[src/rtl/fetch_stage_pkg.sv]
// rtl/fetch_stage_pkg.sv - shared pipeline constants and next-PC select encoding
package fetch_stage_pkg;

  localparam int PC_W    = 8;
  localparam int INSTR_W = 32;

  localparam logic [PC_W-1:0]    RESET_PC  = '0;
  localparam logic [INSTR_W-1:0] NOP_INSTR = '0;

  // Next-PC source, listed from highest to lowest priority
  typedef enum logic [2:0] {
    SEL_RESET,
    SEL_BRANCH,
    SEL_JUMP,
    SEL_HOLD,
    SEL_SEQ
  } pc_sel_e;

endpackage

[src/rtl/fetch_stage_sat_counter.sv]
// rtl/fetch_stage_sat_counter.sv - saturating event counter for fetch statistics
module sat_counter #(
  parameter int W = 16
) (
  input  logic         clk,
  input  logic         rst,
  input  logic         inc,
  output logic [W-1:0] count
);

  // Count up on inc and stick at all-ones rather than wrapping
  always_ff @(posedge clk or negedge rst) begin
    if (!rst) begin
      count <= '0;
    end else if (inc && (count != '1)) begin
      count <= count + 1'b1;
    end
  end

endmodule

[src/rtl/fetch_stage.sv]
// rtl/fetch_stage.sv - instruction fetch stage: PC, next-PC select, imem address, stats
module fetch_stage #(
  parameter int                  PC_W     = fetch_stage_pkg::PC_W,
  parameter int                  INSTR_W  = fetch_stage_pkg::INSTR_W,
  parameter logic [PC_W-1:0]     RESET_PC = fetch_stage_pkg::RESET_PC,
  parameter int                  CNT_W    = 16
) (
  input  logic               clk,
  input  logic               rst,
  input  logic               Write_PC,
  input  logic               branch_taken,
  input  logic [PC_W-1:0]    branch_target,
  input  logic               jump,
  input  logic [PC_W-1:0]    jump_target,
  output logic [PC_W-1:0]    imem_addr,
  input  logic [INSTR_W-1:0] imem_rdata,
  output logic [PC_W-1:0]    PCPlus1,
  output logic [INSTR_W-1:0] instruction,
  output logic               flush_IF,
  output logic [PC_W-1:0]    pc,
  output logic [CNT_W-1:0]   fetch_cnt,
  output logic [CNT_W-1:0]   stall_cnt,
  output logic [CNT_W-1:0]   redirect_cnt
);

  import fetch_stage_pkg::*;

  logic            primed;
  pc_sel_e         pc_sel;
  logic [PC_W-1:0] pc_next;

  // Pick the next-PC source; redirects beat a stall since the stalled slot is wrong-path
  always_comb begin
    pc_sel = SEL_SEQ;
    if (!primed) begin
      pc_sel = SEL_RESET;
    end else if (branch_taken) begin
      pc_sel = SEL_BRANCH;
    end else if (jump) begin
      pc_sel = SEL_JUMP;
    end else if (!Write_PC) begin
      pc_sel = SEL_HOLD;
    end
  end

  // Next-PC mux; sequential increment wraps at PC_W bits
  always_comb begin
    pc_next = pc + 1'b1;
    case (pc_sel)
      SEL_RESET:  pc_next = RESET_PC;
      SEL_BRANCH: pc_next = branch_target;
      SEL_JUMP:   pc_next = jump_target;
      SEL_HOLD:   pc_next = pc;
      default:    pc_next = pc + 1'b1;
    endcase
  end

  // PC register and the priming flag that masks the first, not-yet-valid read
  always_ff @(posedge clk or negedge rst) begin
    if (!rst) begin
      pc     <= RESET_PC;
      primed <= 1'b0;
    end else begin
      pc     <= pc_next;
      primed <= 1'b1;
    end
  end

  // Memory is addressed with pc_next so its registered read lines up with pc
  assign imem_addr   = pc_next;
  assign instruction = primed ? imem_rdata : INSTR_W'(NOP_INSTR);
  assign PCPlus1     = pc + 1'b1;
  assign flush_IF    = branch_taken | jump;

  sat_counter #(.W(CNT_W)) u_fetch_cnt (
    .clk   (clk),
    .rst   (rst),
    .inc   (primed && (pc_sel == SEL_SEQ)),
    .count (fetch_cnt)
  );

  sat_counter #(.W(CNT_W)) u_stall_cnt (
    .clk   (clk),
    .rst   (rst),
    .inc   (primed && (pc_sel == SEL_HOLD)),
    .count (stall_cnt)
  );

  sat_counter #(.W(CNT_W)) u_redirect_cnt (
    .clk   (clk),
    .rst   (rst),
    .inc   (primed && ((pc_sel == SEL_BRANCH) || (pc_sel == SEL_JUMP))),
    .count (redirect_cnt)
  );

endmodule
[config.mk]
export PLATFORM = ihp-sg13g2
export DESIGN_NAME = fetch_stage
export DESIGN_NICKNAME = d
export VERILOG_FILES = /design/src/rtl/fetch_stage_pkg.sv /design/src/rtl/fetch_stage_sat_counter.sv /design/src/rtl/fetch_stage.sv
export SDC_FILE = /design/constraint.sdc
export NUM_CORES = 1
export LEC_CHECK = 0
export BUFFER_PORTS_ARGS = -buffer_cell sg13g2_buf_2
export CORE_ASPECT_RATIO = 1.75
export CORE_MARGIN = 25
export CORE_UTILIZATION = 44
export DETAILED_ROUTE_END_ITERATION = 8
export GPL_TIMING_DRIVEN = 0
export PLACE_DENSITY = 0.74
export SETUP_SLACK_MARGIN = 0.5
export SYNTH_ARGS = -nofsm -noshare
export SYNTH_HDL_FRONTEND = slang
export SYNTH_SLANG_ARGS = --single-unit
[constraint.sdc]
create_clock -name clk -period 1.45 [get_ports clk]
set_clock_uncertainty 0.1 [all_clocks]
set_input_delay 0.145 -clock clk [delete_from_list [all_inputs] [get_ports clk]]
set_output_delay 0.145 -clock clk [all_outputs]
set_load 0.02 [all_outputs]
[ihp-sg13g2_excerpts/config.mk]
# From ihp-sg13g2/config.mk (excerpt)
# A value set with ?= is a default, which the design's own settings replace.
export DONT_USE_CELLS += \
sg13g2_lgcp_1 \
sg13g2_sighold \
sg13g2_slgcp_1 \
sg13g2_dfrbp_2
export CORE_MARGIN ?= 17.5
export PLACE_DENSITY ?= 0.65
export MIN_ROUTING_LAYER    ?= Metal2
export MAX_ROUTING_LAYER    ?= Metal5
[ihp-sg13g2_excerpts/tech.lef]
# From ihp-sg13g2/lef/sg13g2_tech.lef (excerpt)
LAYER Metal1
  TYPE ROUTING ;
  DIRECTION HORIZONTAL ;
  PITCH 0.42 ;
  WIDTH 0.16 ;
END Metal1
LAYER Metal2
  TYPE ROUTING ;
  DIRECTION VERTICAL ;
  PITCH 0.48 ;
  WIDTH 0.20 ;
END Metal2
LAYER Metal3
  TYPE ROUTING ;
  DIRECTION HORIZONTAL ;
  PITCH 0.42 ;
  WIDTH 0.20 ;
END Metal3
LAYER Metal4
  TYPE ROUTING ;
  DIRECTION VERTICAL ;
  PITCH 0.48 ;
  WIDTH 0.20 ;
END Metal4
LAYER Metal5
  TYPE ROUTING ;
  DIRECTION HORIZONTAL ;
  PITCH 0.42 ;
  WIDTH 0.20 ;
END Metal5
# From ihp-sg13g2/lef/sg13g2_stdcell.lef (excerpt)
SITE CoreSite
  CLASS CORE ;
  SIZE 0.48 BY 3.78 ;
END CoreSite
[ihp-sg13g2_excerpts/setRC.tcl]
# From ihp-sg13g2/setRC.tcl (excerpt)
# Resistance in kohm and capacitance in pF, per um of wire. Final timing uses extracted values instead.
set_layer_rc -layer Metal2 -resistance 2.53519E-03 -capacitance 1.69121E-04
set_layer_rc -layer Metal3 -resistance 1.54329E-03 -capacitance 1.82832E-04
set_layer_rc -layer Metal4 -resistance 6.31424E-04 -capacitance 1.66454E-04
set_layer_rc -layer Metal5 -resistance 6.84051E-04 -capacitance 8.57431E-05
set_wire_rc -signal -resistance 2.07259E-03 -capacitance 1.73072E-04
set_wire_rc -clock -resistance 2.48603E-03 -capacitance 1.44812E-04
[ihp-sg13g2_excerpts/cells.lib]
/* An excerpt, not the whole library; the values are those that the flow read. Cells: for some kinds
   of gate, the type with the most instances after synthesis of the first run. It also covers part
   of the worst setup path after layout of the first run. Some of that path's arcs have their delay
   table, with only the index points near the path's slews and loads. Of an arc's conditions, only
   those that set its delay on the path are kept. Other cells, attributes and tables are omitted. */
/* ihp-sg13g2/lib/sg13g2_stdcell_typ_1p20V_25C.lib */
library (sg13g2_stdcell_typ_1p20V_25C) {
  delay_model : table_lookup;
  capacitive_load_unit (1,pf);
  leakage_power_unit : "1pW";
  time_unit : "1ns";
  voltage_unit : "1V";
  nom_temperature : 25;
  nom_voltage : 1.2;
  operating_conditions (sg13g2_stdcell_typ_1p20V_25C) {
    process : 1;
    temperature : 25;
    voltage : 1.2;
  }
  lu_table_template (TIMING_DELAY_7x7ds1) {
    variable_1 : input_net_transition;
    variable_2 : total_output_net_capacitance;
  }
  cell (sg13g2_a21oi_1) {
    area : 9.072;
    cell_leakage_power : 114.477;
    pin (Y) {
      direction : "output";
      function : "!((A1*A2)+B1)";
    }
    pin (A1) {
      direction : "input";
      capacitance : 0.00301392;
      rise_capacitance : 0.00298592;
      fall_capacitance : 0.00304192;
    }
    pin (A2) {
      direction : "input";
      capacitance : 0.00304949;
      rise_capacitance : 0.00309582;
      fall_capacitance : 0.00300316;
    }
    pin (B1) {
      direction : "input";
      capacitance : 0.00287829;
      rise_capacitance : 0.0029488;
      fall_capacitance : 0.00280779;
    }
  }
  cell (sg13g2_and2_1) {
    area : 9.072;
    cell_leakage_power : 137.61;
    pin (X) {
      direction : "output";
      function : "(A*B)";
    }
    pin (A) {
      direction : "input";
      capacitance : 0.00254256;
      rise_capacitance : 0.00254437;
      fall_capacitance : 0.00254074;
    }
    pin (B) {
      direction : "input";
      capacitance : 0.00253612;
      rise_capacitance : 0.0025895;
      fall_capacitance : 0.00248274;
    }
  }
  cell (sg13g2_and3_1) {
    area : 12.7008;
    pin (X) {
      direction : "output";
      function : "(A*B*C)";
      timing () {
        related_pin : "B";
        timing_sense : positive_unate;
        timing_type : combinational;
        cell_rise (TIMING_DELAY_7x7ds1) {
          index_1 ("0.0186, 0.0966, 0.174");
          index_2 ("0.001, 0.0234");
          values ( \
            "0.0991048, 0.174572", \
            "0.129781, 0.205969", \
            "0.152556, 0.230409" \
          );
        }
      }
    }
    pin (A) {
      direction : "input";
      capacitance : 0.00253572;
      rise_capacitance : 0.0025286;
      fall_capacitance : 0.00254283;
    }
    pin (B) {
      direction : "input";
      capacitance : 0.00251441;
      rise_capacitance : 0.00255653;
      fall_capacitance : 0.00247229;
    }
    pin (C) {
      direction : "input";
      capacitance : 0.00252248;
      rise_capacitance : 0.00257661;
      fall_capacitance : 0.00246835;
    }
  }
  cell (sg13g2_buf_2) {
    area : 9.072;
    pin (X) {
      direction : "output";
      function : "A";
      timing () {
        related_pin : "A";
        timing_sense : positive_unate;
        timing_type : combinational;
        cell_fall (TIMING_DELAY_7x7ds1) {
          index_1 ("0.0186, 0.0966");
          index_2 ("0.001, 0.0468");
          values ( \
            "0.0610477, 0.122568", \
            "0.0973287, 0.160149" \
          );
        }
      }
    }
    pin (A) {
      direction : "input";
      capacitance : 0.00261926;
      rise_capacitance : 0.002663;
      fall_capacitance : 0.00257552;
    }
  }
  cell (sg13g2_buf_8) {
    area : 23.5872;
    pin (X) {
      direction : "output";
      function : "A";
      timing () {
        related_pin : "A";
        timing_sense : positive_unate;
        timing_type : combinational;
        cell_rise (TIMING_DELAY_7x7ds1) {
          index_1 ("0.0186, 0.0966");
          index_2 ("0.001, 0.1872, 0.312");
          values ( \
            "0.0558704, 0.128711, 0.172578", \
            "0.0936785, 0.167695, 0.211413" \
          );
        }
      }
    }
    pin (A) {
      direction : "input";
      capacitance : 0.00856578;
      rise_capacitance : 0.00870885;
      fall_capacitance : 0.00842272;
    }
  }
  cell (sg13g2_dfrbpq_1) {
    area : 48.9888;
    cell_leakage_power : 510.516;
    pin (Q) {
      direction : "output";
      function : "IQ";
    }
    pin (CLK) {
      direction : "input";
      capacitance : 0.00276968;
      rise_capacitance : 0.00296935;
      fall_capacitance : 0.00253673;
    }
    pin (D) {
      direction : "input";
      capacitance : 0.00141962;
      rise_capacitance : 0.00140953;
      fall_capacitance : 0.00142972;
    }
    pin (RESET_B) {
      direction : "input";
      capacitance : 0.00508666;
      rise_capacitance : 0.00509659;
      fall_capacitance : 0.00507838;
    }
    ff (IQ,IQN) {
      clear : "RESET_B'";
      clocked_on : "CLK";
      next_state : "D";
    }
  }
  cell (sg13g2_dfrbpq_2) {
    area : 50.8032;
    pin (Q) {
      direction : "output";
      function : "IQ";
      timing () {
        related_pin : "CLK";
        timing_sense : non_unate;
        timing_type : rising_edge;
        cell_rise (TIMING_DELAY_7x7ds1) {
          index_1 ("0.0186, 0.0966");
          index_2 ("0.001, 0.0468, 0.078");
          values ( \
            "0.167479, 0.239245, 0.282804", \
            "0.205028, 0.276785, 0.320311" \
          );
        }
      }
    }
    pin (CLK) {
      direction : "input";
      capacitance : 0.00277906;
      rise_capacitance : 0.00297907;
      fall_capacitance : 0.00254571;
    }
    pin (D) {
      direction : "input";
      capacitance : 0.00142328;
      rise_capacitance : 0.00141333;
      fall_capacitance : 0.00143324;
    }
    pin (RESET_B) {
      direction : "input";
      capacitance : 0.00513072;
      rise_capacitance : 0.00514108;
      fall_capacitance : 0.00512209;
    }
    ff (IQ,IQN) {
      clear : "RESET_B'";
      clocked_on : "CLK";
      next_state : "D";
    }
  }
  cell (sg13g2_nand2_1) {
    area : 7.2576;
    cell_leakage_power : 81.2456;
    pin (Y) {
      direction : "output";
      function : "!(A*B)";
    }
    pin (A) {
      direction : "input";
      capacitance : 0.00288593;
      rise_capacitance : 0.00292764;
      fall_capacitance : 0.00284422;
    }
    pin (B) {
      direction : "input";
      capacitance : 0.00297812;
      rise_capacitance : 0.00309603;
      fall_capacitance : 0.0028602;
    }
  }
  cell (sg13g2_nand3_1) {
    area : 9.072;
    pin (Y) {
      direction : "output";
      function : "!(A*B*C)";
      timing () {
        related_pin : "B";
        timing_sense : negative_unate;
        timing_type : combinational;
        cell_fall (TIMING_DELAY_7x7ds1) {
          index_1 ("0.0186, 0.0966, 0.174");
          index_2 ("0.001, 0.0234");
          values ( \
            "0.0533148, 0.188643", \
            "0.0793009, 0.223065", \
            "0.0964369, 0.254611" \
          );
        }
      }
    }
    pin (A) {
      direction : "input";
      capacitance : 0.00287977;
      rise_capacitance : 0.00291574;
      fall_capacitance : 0.0028438;
    }
    pin (B) {
      direction : "input";
      capacitance : 0.00300949;
      rise_capacitance : 0.00311491;
      fall_capacitance : 0.00290407;
    }
    pin (C) {
      direction : "input";
      capacitance : 0.00297917;
      rise_capacitance : 0.00310025;
      fall_capacitance : 0.00285809;
    }
  }
  cell (sg13g2_xnor2_1) {
    area : 14.5152;
    pin (Y) {
      direction : "output";
      function : "!(A^B)";
      timing () {
        related_pin : "A";
        timing_sense : positive_unate;
        timing_type : combinational;
        when : "B";
        cell_fall (TIMING_DELAY_7x7ds1) {
          index_1 ("0.0186, 0.0966");
          index_2 ("0.001, 0.0234, 0.039");
          values ( \
            "0.071193, 0.16795, 0.232227", \
            "0.106734, 0.203694, 0.26812" \
          );
        }
      }
    }
    pin (A) {
      direction : "input";
      capacitance : 0.00562179;
      rise_capacitance : 0.00565498;
      fall_capacitance : 0.0055886;
    }
    pin (B) {
      direction : "input";
      capacitance : 0.00508831;
      rise_capacitance : 0.00510961;
      fall_capacitance : 0.00506701;
    }
  }
}
Word level (Yosys, flattened, before mapping)
Index checks and enable logic that the tools add are counted. W data, S select, Z words.

Reductions and logical operators: 8. Multiplexer cells: 6. Equal/unequal tests: 7. Bitwise logic cells: 1. Add/subtract/negate cells: 4.

Operator list (count): $add A16 B1 Y16 const B (3); $ne A16 B16 Y1 const B (3); $mux W32 (1); $pmux W8 S4 (1); $mux W3 (4); $add A8 B1 Y8 const B (1); $eq A3 B2 Y1 const B (2); $logic_and A1 B1 Y1 (6); $eq A3 B1 Y1 const B (1); $eq A3 B3 Y1 const B (1); $logic_not A3 Y1 (1); $logic_or A1 B1 Y1 (1); $or A1 B1 Y1 (1).

Register bits: 57. Logic and storage cells: 31. Output and inout port bits: 105. Input bits: 53.

Depth between registers and ports, before layout
Gate-level depths: netlist of the first run.

Depth in word-level cells: 8. Depth in mapped cells: 7.

By module
A second synthesis of the first run with hierarchy kept.

Cell total of the unflattened synthesis: 324. Area total of the unflattened synthesis: 5497.4 um^2.

Modules (own cells, without submodules): sat_counter (cells each 68, sequential area each 783.8 um^2, times used 3, area each 1320.8 um^2); fetch_stage (cells each 120, sequential area each 440.9 um^2, times used 1, area each 1534.8 um^2).

Worst setup path after synthesis of the first run
No wires, ideal clock.

Path kind: reg2reg. From: register u_fetch_cnt.count[0]. To: register u_fetch_cnt.count[13]. Setup time: 0.119 ns. Cell stages (with the launch flop): 5. Clock period less this slack: 1.414 ns. Required time: 1.231 ns. Arrival time: 1.195 ns. Path slack: 0.036 ns. Cell sequence: dfrbpq_1 nand4_1 nor4_2 nand4_1 mux2_1.

Cells in the longest elaborated chain, start to end: 2. Elaborated cells between the ends (all ways): 3. Classes of those cells: add/sub: 1; eq/ne: 1; reduce/logical: 1.

Ends and longest elaborated chain: start: declaration (line fetch_stage_sat_counter.sv:8) `output logic [W-1:0] count`; start signal: assignment (line fetch_stage_sat_counter.sv:16) `count <= count + 1'b1;`; branches (longest 2 deep; another with $add A16 B1 Y16).

Several ways; the timed one is not identified. A chain may end at the register's enable or synchronous reset.

Worst setup path in the final report of the first run
From: register pc[0]. To: output port PCPlus1[7].

Cells in the longest elaborated chain, start to end: 1.

Ends and longest elaborated chain: start: declaration (line fetch_stage.sv:20) `output logic [PC_W-1:0] pc,`; start signal: assignment (line fetch_stage.sv:64) `pc <= pc_next;`; $add A8 B1 Y8 (line fetch_stage.sv:72) `assign PCPlus1 = pc + 1'b1;`; end: declaration (line fetch_stage.sv:17) `output logic [PC_W-1:0] PCPlus1,`.

Every way passes these cells.

Cells and area after synthesis of the first run, for the excerpt's cell types
Cells by type: dfrbpq_1 (count 57, area 2792.4 um^2); and2_1 (count 44, area 399.2 um^2); nand2_1 (count 28, area 203.2 um^2); nand3_1 (count 26, area 235.9 um^2); a21oi_1 (count 23, area 208.7 um^2); xnor2_1 (count 16, area 232.2 um^2); and3_1 (count 8, area 101.6 um^2); buf_8 (count 1, area 23.6 um^2); other types (20) (count 163, area 1663.6 um^2); total (count 366, area 5860.3 um^2).

Cell delays on the worst setup path of the routed design of the first run
Loads are pin plus wire capacitance. Wire resistance can move a delay away from a plain table lookup.

Path kind: reg2out. Launch clock arrival: 0.2906 ns.

Arc by arc: dfrbpq_2 (arc CLK to Q, transitions rise to rise, input wire delay 0.0000 ns, slew at the input 0.0255 ns, load 0.0147 pF, cell delay 0.1922 ns); buf_8 (arc A to X, transitions rise to rise, input wire delay 0.0002 ns, slew at the input 0.0430 ns, load 0.0239 pF, cell delay 0.0766 ns); and3_1 (arc B to X, transitions rise to rise, input wire delay 0.0004 ns, slew at the input 0.0259 ns, load 0.0102 pF, cell delay 0.1329 ns); buf_8 (arc A to X, transitions rise to rise, input wire delay 0.0001 ns, slew at the input 0.0584 ns, load 0.0118 pF, cell delay 0.0794 ns); buf_1 (arc A to X, transitions rise to rise, input wire delay 0.0001 ns, slew at the input 0.0213 ns, load 0.0100 pF, cell delay 0.0771 ns); buf_8 (arc A to X, transitions rise to rise, input wire delay 0.0001 ns, slew at the input 0.0489 ns, load 0.0104 pF, cell delay 0.0742 ns); buf_8 (arc A to X, transitions rise to rise, input wire delay 0.0001 ns, slew at the input 0.0202 ns, load 0.0257 pF, cell delay 0.0662 ns); nand3_1 (arc B to Y, transitions rise to fall, input wire delay 0.0003 ns, slew at the input 0.0257 ns, load 0.0062 pF, cell delay 0.0869 ns); xnor2_1 (arc A to Y, transitions fall to fall, input wire delay 0.0000 ns, slew at the input 0.0914 ns, load 0.0041 pF, cell delay 0.1180 ns); buf_2 (arc A to X, transitions fall to fall, input wire delay 0.0000 ns, slew at the input 0.0496 ns, load 0.0280 pF, cell delay 0.1116 ns).

Arrival time: 1.3076 ns. Required time: 1.2050 ns. Path slack: -0.1026 ns.

==> results_dict.tcl, run 1 <==
set metrics [dict create \
    syn_inst 366 \
    p_per_area_nw_per_um2 590 \
    fin_hold_ws_ns -0.0448 \
    synth_compound_area_frac 0.0851 \
    synth_mux_area_frac 0.0279 \
    rows 40 \
    hold-path-endpoint "pc[3]" \
    first_iter_violations 235 \
    dp_hpwl_mm 13.5 \
    yosysMostFrequentCell "dfrbpq_1" \
    metal3WireLength_mm 8.93 \
    clock_path_buffers 2 \
    start_kind "flop" \
    drt-total-wl_mm 21.6 \
    path_class "flop to output port" \
    crit_start "pc[0]" \
    setup_viol 12 \
    arrival_ns 1.31 \
    netlist.top_cell.by_area "dfrbpq_1" \
    ys.flop_type "dfrbpq_1" \
    place.port_buffers 156 \
    antennaDiodeCount 0 \
    drv_fanout 1 \
    reg2reg_slack_ns 0.02 \
    place_congestion 0.624 \
    drv_slew 0 \
    fmax_mhz 644 \
    grt_max_degree 17 \
    worst_pin_slew_ns 0.307 \
    crit_path_max_fanout 4 \
    worstPathCellList "buf_8 > and3_1 > buf_8 > buf_1 > buf_8 > buf_8 > nand3_1 > xnor2_1 > buf_2" \
    drt-vias-per-instance 5.97 \
    slowest_stage "dfrbpq_2" \
    failed_checks "hold timing, fanout limit, setup timing" \
    drc 0 \
    die_w_um 137 \
    leakage_nw 283 \
    ys_ff_latch 57 \
    cts_tree "built" \
    start_util 0.449 \
    syn-mean-instance-area_um2 16.0 \
    yosys_warnings 1 \
    preCtsSetupSlack_ns -0.287 \
    yosysSeqAreaShare 0.476 \
    hold_class "input pin to flop" \
    end_kind "output port" \
    die-area_um2 27800 \
    synth_area_leaders "dfrbpq_1, and2_1, nand3_1" \
    synth_commonest_cells "dfrbpq_1, and2_1, nand2_1" \
    r2r-end "u_stall_cnt.count[12]" \
    cts_made_buffers 17 \
    whs_path_depth 3 \
    grt_pass1_vias 3763 \
    synth_comb_area_leader "simple AND/OR/NAND/NOR gates" \
    max_slew_margin 0.878 \
    cts_root_buf "buf_8" \
    max_cap_violations 0 \
    grt_usage 0.0952 \
    clkTransAtPathRegs_ns 0.03 \
    grt_pass1_wl_mm 29.0 \
    wl_metal2_mm 11.6 \
    cp_slowest_stage_delay_ns 0.19 \
    final.period_utilization 1.07 \
    ff2ff_path_depth 9 \
    synth_area_um2 5860 \
    fin_nets 692 \
    ant_nets 0 \
    synth_xor_xnor_area_share 0.0545 \
    core_area_um2 13100 \
    min-delay-start "branch_target[3]" \
    layout_min_cycle_time_ns 1.55 \
    worst_slack_ns -0.103 \
    peakVddDrop_mv 6.65 \
    io_pins 158 \
    r2r_start "primed" \
    status "complete, but fails checks" \
    htreeDepth 4 \
    grt_overflow 0 \
    tap-cell-count 0 \
    drive_gt1_frac 0.518 \
    mappedNetlistNets 419 \
    syn2layout_area_growth_pct 88.7 \
    rsz0062_at_grt "true" \
    clk_latency_ns 0.29 \
    synth_top_cell_area_share 0.476 \
    cts_sinks 57 \
    synth_cell_types 28 \
    die_h_um 203 \
    synthSimpleGateAreaFrac 0.321 \
    antenna_found_initial 0 \
    crit_path_frequent_cell "buf_8" \
    hold_violations 2 \
    required_ns 1.21 \
    drt-wirelength-per-cell_um 33.1 \
    vias 3892 \
    drt-pass1-iter-count 5 \
    wl_metal4_mm 1.07 \
]
cell families after synthesis:
group / Yosys count
buffers and inverters: 29
AND/OR/NAND/NOR: 196
flip-flops: 57
AO/OA/AOI/OAI: 52
multiplexers: 9
other: 1
XOR/XNOR: 22
per-stage QoR:
stage	power (mW)	cells	instance area (µm²)	util	TNS, ns
global placement	3.45	522	7420	0.568	-0.217
CTS	6.17	628	10100	0.774	-0.317
detailed placement	3.50	543	7570	0.580	-2.79
global route	6.74	652	11100	0.847	-2.03
finish	6.53	652	11100	0.847	-0.785
floorplan	3.05	366	6000	-	0
worst max-delay path: cells and delay by family (launching register included):
| kind | cells | cell delay [ns] |
|---|---|---|
| flops | 1 | 0.19 |
| xor+xnor | 1 | 0.12 |
| simple gates | 2 | 0.22 |
| buf+inv | 6 | 0.49 |
report_power, final:
group | switching [mW] | internal [mW] | total, mW
Sequential | 0.177 | 2.45 | 2.63
Clock | 0.662 | 1.72 | 2.39
Combinational | 0.690 | 0.822 | 1.51
how the worst max path moves through the flow:
stage / endpoint / slack, ns / cells after the start
global placement: u_fetch_cnt.count[12] / -0.05 / 4
global route: imem_addr[7] / -0.20 / 7
CTS: imem_addr[7] / -0.09 / 7
detailed placement: u_fetch_cnt.count[13] / -0.29 / 9
floorplan: u_fetch_cnt.count[13] / 0.15 / 4
finish: PCPlus1[7] / -0.10 / 9
routing by layer:
| layer | up-vias | track usage | share of wire |
|---|---|---|---|
| Metal5 | - | 0 | 0 |
| Metal2 | 1839 | 0.247 | 0.54 |
| Metal4 | 0 | 0.00484 | 0.050 |
| Metal3 | 161 | 0.142 | 0.41 |
| Metal1 | 1892 | - | - |
state kept, by name, summed over array words and instances, names as in the netlist:
register and flops:
pc 8, u_stall_cnt.count 16, u_fetch_cnt.count 16, primed 1
u_redirect_cnt.count 16
layout make-up:
| cell class | count | area [µm²] |
|---|---|---|
| Multi-Input combinational cell | 279 | 3110 |
| Buffer | 12 | 325 |
| Timing Repair Buffer | 254 | 3820 |
| Tie cell | 1 | 7.26 |
| Clock buffer | 25 | 807 |
| Clock inverter | 7 | 38.1 |
| Fill cell | 390 | 2000 |
| Sequential cell | 57 | 2850 |
| Inverter | 17 | 103 |
layout by cell type, fill, tap and decap left out, types with 2 or more instances in the layout:
cell	netlist	layout
buf_2	0	125
buf_8	1	76
buf_1	11	50
buf_16	0	35
dfrbpq_2	0	34
and2_1	44	32
nand3_1	26	26
dfrbpq_1	57	23
inv_1	16	22
nand4_1	21	21
nand2_1	28	20
o21ai_1	19	19
xnor2_1	16	16
a21oi_2	0	13
nor2_2	0	12
and2_2	0	12
nor2_1	22	10
a21oi_1	23	10
and4_1	10	9
mux2_1	9	9
nand2_2	0	8
and3_1	8	7
nand2b_1	8	7
xor2_1	6	6
nor3_2	0	6
a22oi_1	5	5
or3_1	5	5
a21o_1	5	5
nor4_2	3	5
buf_4	0	5
nor2b_1	6	4
nand3b_1	3	3
or2_1	3	3
inv_4	0	2
nor2b_2	0	2
timing repair:
item	CTS	global route
gates resized for setup	141	93
endpoints found under the hold margin	4	2
setup endpoints to repair	111	124
setup buffers	53	24
pin swaps	55	43
Note: power is estimated with default switching activity, not from simulation.
==> run 2, diff against run 1 <==
--- a/config.mk
+++ b/config.mk
@@ -8,11 +8,12 @@
 export BUFFER_PORTS_ARGS = -buffer_cell sg13g2_buf_2
 export CORE_ASPECT_RATIO = 1.75
 export CORE_MARGIN = 25
-export CORE_UTILIZATION = 44
+export CORE_UTILIZATION = 38
 export DETAILED_ROUTE_END_ITERATION = 8
 export GPL_TIMING_DRIVEN = 0
-export PLACE_DENSITY = 0.74
+export PLACE_DENSITY = 0.67
 export SETUP_SLACK_MARGIN = 0.5
 export SYNTH_ARGS = -nofsm -noshare
 export SYNTH_HDL_FRONTEND = slang
+export SYNTH_HIERARCHICAL = 1
 export SYNTH_SLANG_ARGS = --single-unit
==> constraint.sdc (replaced) <==
create_clock -name clk -period 1.45 [get_ports clk]
set_clock_uncertainty 0.1 [all_clocks]
set_input_delay 0.145 -clock clk [delete_from_list [all_inputs] [get_ports clk]]
set_output_delay 0.145 -clock clk [all_outputs]
set_load 0.005 [all_outputs]
==> results_dict.tcl, run 2 <==
set metrics [dict create \
    drt-vias-per-instance 5.48 \
    die_h_um 209 \
    antennaDiodeCount 0 \
    synth_commonest_cells "dfrbpq_1, and2_1, nor2_1" \
    final.period_utilization 1.11 \
    leakage_nw 369 \
    tap-cell-count 0 \
    synth_area_um2 5500 \
    crit_start "pc[0]" \
    start_kind "flop" \
    rows 41 \
    grt_pass1_wl_mm 25.0 \
    peakVddDrop_mv 6.50 \
    htreeDepth 4 \
    drive_gt1_frac 0.541 \
    syn2layout_area_growth_pct 78.9 \
    endpoint "pc[3]" \
    drt-total-wl_mm 18.3 \
    fin_nets 665 \
    max_cap_violations 0 \
    worst_slack_ns -0.155 \
    arrival_ns 1.68 \
    grt_overflow 0 \
    syn_inst 324 \
    layout_commonest_cell "buf_2" \
    ant_nets 0 \
    hold_class "input pin to flop" \
    crit_path_max_fanout 5 \
    vias 3424 \
    yosys_warnings 6 \
    die-area_um2 29500 \
    yosysSeqAreaShare 0.508 \
    start_util 0.393 \
    status "complete, but fails checks" \
    dp_hpwl_mm 12.5 \
    grt_usage 0.0786 \
    final_cell_mix "buf_2, buf_1, and2_1" \
    required_ns 1.52 \
    max_slew_margin 0.900 \
    clock_path_buffers 2 \
    layout_min_cycle_time_ns 1.61 \
    grt_max_degree 17 \
    failed_checks "fanout limit, setup timing" \
    instances_no_fill 625 \
    p_per_area_nw_per_um2 583 \
    synth_cell_types 26 \
    worst_pin_slew_ns 0.250 \
    largestRegisters "u_fetch_cnt/count (16), u_redirect_cnt/count (16), u_stall_cnt/count (16)" \
    ff2ff_path_depth 14 \
    io_pins 158 \
    place_congestion 0.650 \
    setup_viol 7 \
    drv_slew 0 \
    antenna_found_initial 0 \
    mappedNetlistNets 377 \
    drt-wirelength-per-cell_um 29.3 \
    clk_latency_ns 0.29 \
    synth_top_cell_area_share 0.508 \
    ys_ff_latch 57 \
    metal3WireLength_mm 7.80 \
    cts_sinks 57 \
    drc 0 \
    drt-pass1-iter-count 5 \
    clkTransAtPathRegs_ns 0.03 \
    first_iter_violations 178 \
    wl_metal2_mm 10.1 \
    cts_tree "built" \
    hold_violations 0 \
    core_area_um2 14000 \
    end_kind "flop" \
    reg2reg_slack_ns -0.16 \
    r2r-end "pc[3]" \
    cts_root_buf "buf_8" \
    multi_input_area_um2 2740 \
    place_inst 494 \
    r2r_start "pc[0]" \
    netlist.top_cell.by_area "dfrbpq_1" \
    grt_pass1_vias 3249 \
    die_w_um 141 \
    yosysMostFrequentCell "dfrbpq_1" \
    syn-mean-instance-area_um2 17.0 \
    fmax_mhz 623 \
    ys.flop_type "dfrbpq_1" \
    rsz0062_at_grt "true" \
    path_class "flop to flop" \
    wl_metal4_um 436 \
    seq_area_um2 2850 \
    cts_made_buffers 17 \
    drv_fanout 1 \
    nFillCells 644 \
    synth_area_leaders "dfrbpq_1, and2_1, a21oi_1" \
    preCtsSetupSlack_ns -0.126 \
    place.port_buffers 156 \
]
-- run 2: cell count changes in the layout (fill, tap and decap cells not counted), moves of 8 or more --
cell / before / now
buf_2: 125 / 177
buf_8: 76 / 27
buf_1: 50 / 71
nand3_1: 26 / 12
a21oi_2: 13 / 22
o21ai_1: 19 / 10
xor2_1: 6 / 15
nand4_1: 21 / 13
nor2_2: 12 / 20
xnor2_1: 16 / 8
-- run 2: cells by family after synthesis --
kind of cell | share of synthesized area
other | 0.00132
AND/OR/NAND/NOR | 0.288
flip-flops | 0.508
buffers and inverters | 0.0370
XOR/XNOR | 0.0607
multiplexers | 0.0198
AO/OA/AOI/OAI | 0.0851
-- run 2: final cells by class --
cell class	count	share of cell area
repair buffers	269	0.301
flip-flops and latches	57	0.289
multi-input cells	246	0.278
clock buffers	25	0.0821
plain buffers	12	0.0398
inverters	8	0.00443
clock inverters	7	0.00387
tie cells	1	0.000738
-- run 2: metrics by stage --
stage	area [µm²]	setup TNS, ns	utilization	total power, mW	hold WS (ns)
after floorplan	5700	0	-	2.73	0.142
after global placement	7110	-0.522	0.509	3.09	0.176
after detailed placement	7210	-0.432	0.516	3.12	0.178
after CTS	9230	-0.197	0.660	5.65	-0.0485
after global routing	9840	-1.26	0.703	5.93	0.0131
final	9840	-0.459	0.703	5.74	0.0269
-- run 2: timing repair --
item	in CTS	in global routing
endpoints found under the setup margin	101	119
setup buffers	71	28
pin swaps	52	36
hold endpoints to repair	1	1
gates resized for setup	97	64
-- run 2: metal layers --
metal,GRT usage,share of wire,vias up
Metal3,0.117,0.43,84
Metal4,0,0.024,0
Metal2,0.206,0.55,1588
Metal1,-,-,1752
Metal5,0,0,-
-- run 2: power breakdown --
group / switching [mW] / internal, mW
Combinational: 0.341 / 0.486
Sequential: 0.149 / 2.40
Clock: 0.640 / 1.72
Total: 1.13 / 4.61
-- run 2: how the worst min path moves through the flow --
stage / start / cells past startpoint / end
after floorplan: rst / 0 / pc[2]
after global placement: u_stall_cnt/count[9] / 1 / u_stall_cnt/count[9]
after detailed placement: u_fetch_cnt/count[9] / 1 / u_fetch_cnt/count[9]
after CTS: branch_target[0] / 3 / pc[0]
after global routing: jump_target[2] / 4 / pc[2]
final: branch_target[1] / 4 / pc[1]
-- run 2: worst max-delay path, cell delays in order, from the launching register on --
cell,delay [ns]
dfrbpq_2,0.19
buf_8,0.08
buf_8,0.07
buf_16,0.06
nand3_1,0.10
o21ai_1,0.12
a21oi_1,0.09
o21ai_1,0.16
buf_1,0.11
buf_1,0.06
buf_1,0.07
buf_1,0.07
buf_1,0.06
buf_1,0.06
buf_1,0.07
==> run 3, diff against run 2 <==
--- a/config.mk
+++ b/config.mk
@@ -10,9 +10,10 @@
 export CORE_MARGIN = 25
 export CORE_UTILIZATION = 38
 export DETAILED_ROUTE_END_ITERATION = 8
-export GPL_TIMING_DRIVEN = 0
 export PLACE_DENSITY = 0.67
 export SETUP_SLACK_MARGIN = 0.5
+export SKIP_LAST_GASP = 1
+export SLEW_MARGIN = 30
 export SYNTH_ARGS = -nofsm -noshare
 export SYNTH_HDL_FRONTEND = slang
 export SYNTH_HIERARCHICAL = 1
==> results_dict.tcl, run 3 (same netlist as run 2, synthesis figures left out) <==
set metrics [dict create \
    first_iter_violations 299 \
    end_kind "flop" \
    required_ns 1.53 \
    layout_commonest_cell "buf_2" \
    drv_slew 0 \
    die_w_um 141 \
    crit_start "pc[3]" \
    p_per_area_nw_per_um2 582 \
    final_cell_mix "buf_2, buf_1, and2_1" \
    leakage_nw 374 \
    cts_tree "built" \
    drt-vias-per-instance 5.65 \
    crit_path_frequent_cell "buf_1" \
    antennaDiodeCount 0 \
    io_pins 158 \
    cts_made_buffers 17 \
    drt-wirelength-per-cell_um 30.4 \
    drive_gt1_frac 0.549 \
    antenna_found_initial 0 \
    final.period_utilization 1.10 \
    endpoint "pc[4]" \
    worst_pin_slew_ns 0.243 \
    crit_path_max_fanout 5 \
    start_util 0.393 \
    drv_fanout 1 \
    max_cap_violations 0 \
    multi_input_area_um2 2730 \
    failed_checks "fanout limit, setup timing" \
    layout_min_cycle_time_ns 1.60 \
    r2r_start "pc[3]" \
    fin_nets 678 \
    grt_max_degree 17 \
    max_slew_margin 0.903 \
    htreeDepth 4 \
    nFillCells 602 \
    finish.utilization 0.704 \
    rows 41 \
    ant_nets 0 \
    grt_pass1_wl_mm 25.1 \
    cts_sinks 57 \
    status "complete, but fails checks" \
    drt-pass1-iter-count 5 \
    place_congestion 0.651 \
    die_h_um 209 \
    peakVddDrop_mv 7.69 \
    clk_latency_ns 0.29 \
    vias 3607 \
    wl_metal2_mm 10.8 \
    arrival_ns 1.68 \
    dp_hpwl_mm 12.7 \
    cp_num_cells 12 \
    place.port_buffers 157 \
    worstPathCellList "and4_2 > buf_1 > nand2_2 > xor2_1 > o21ai_1 > buf_1 > buf_2 > buf_1 > buf_1 > buf_1 > buf_1 > buf_1" \
    grt_overflow 0 \
    syn2layout_area_growth_pct 79.0 \
    worst_slack_ns -0.151 \
    clkTransAtPathRegs_ns 0.03 \
    tns_ns -0.495 \
    setup_viol 8 \
    start_kind "flop" \
    drt-total-wl_mm 19.4 \
    whs_path_depth 4 \
    wl_metal4_um 675 \
    metal3WireLength_mm 7.84 \
    grt_usage 0.0796 \
    clock_path_buffers 2 \
    drc 0 \
    hold_class "input pin to flop" \
    critical_path.top_delay_family "buffers and inverters" \
    tap-cell-count 0 \
    hold_violations 0 \
    crit_buf_inv 8 \
    cp_slowest_stage_delay_ns 0.23 \
    rsz0062_at_grt "true" \
    cts_root_buf "buf_8" \
    reg2reg_slack_ns -0.15 \
    path_class "flop to flop" \
    ff2ff_path_depth 12 \
    core_area_um2 14000 \
    slowest_stage "and4_2" \
    grt_pass1_vias 3290 \
    largestRegisters "u_fetch_cnt/count (16), u_redirect_cnt/count (16), u_stall_cnt/count (16)" \
    fmax_mhz 625 \
    seq_area_um2 2860 \
    r2r-end "pc[4]" \
    die-area_um2 29500 \
]
[run 3: worst min path at each step]
stage | start | end
6_report | jump_target[5] | pc[5]
5_1_grt | jump_target[5] | pc[5]
4_1_cts | branch_target[0] | pc[0]
3_5_place_dp | u_redirect_cnt/count[9] | u_redirect_cnt/count[9]
3_3_place_gp | u_redirect_cnt/count[9] | u_redirect_cnt/count[9]
2_1_floorplan | rst | pc[2]
[run 3: tightest hold or removal path: stages]
cell      delay [ns]
buf_2           0.06
a22oi_1         0.05
nand2b_1        0.07
o21ai_1         0.05
[run 3: final cells by class]
cell class / count / share of cell area
flip-flops and latches: 57 / 0.290
inverters: 8 / 0.00498
clock buffers: 25 / 0.0820
tie cells: 1 / 0.000737
multi-input cells: 246 / 0.277
repair buffers: 294 / 0.341
clock inverters: 7 / 0.00387
[run 3: power breakdown]
part,switching [mW],total [mW],internal (mW)
clock network,0.627,2.35,1.72
registers,0.132,2.53,2.40
logic,0.361,0.844,0.483
[run 3: metrics by stage]
step	instances	total power [mW]	hold WS, ns	setup WS, ns	instance area, µm²
2_1_floorplan	324	2.73	0.142	0.148	5700
3_3_place_gp	495	3.09	0.174	0.0485	7040
3_5_place_dp	495	3.10	0.179	0.0307	7040
4_1_cts	614	5.61	0.00322	0.0170	9060
5_1_grt	638	5.92	0.0205	-0.283	9840
6_report	638	5.73	0.0320	-0.151	9840
[run 3: repair_timing]
item / in CTS / in global routing
gates resized for setup: 94 / 94
setup buffers: 86 / 24
endpoints found under the hold margin: 2 / 0
setup endpoints to repair: 107 / 120
hold buffers: 1 / 0
pin swaps: 55 / 25
[run 3: layer usage]
metal	share of wire	vias to the layer above	track usage
Metal1	-	1784	-
Metal2	0.56	1684	0.214
Metal3	0.40	139	0.115
Metal4	0.035	0	0
Metal5	0	-	0
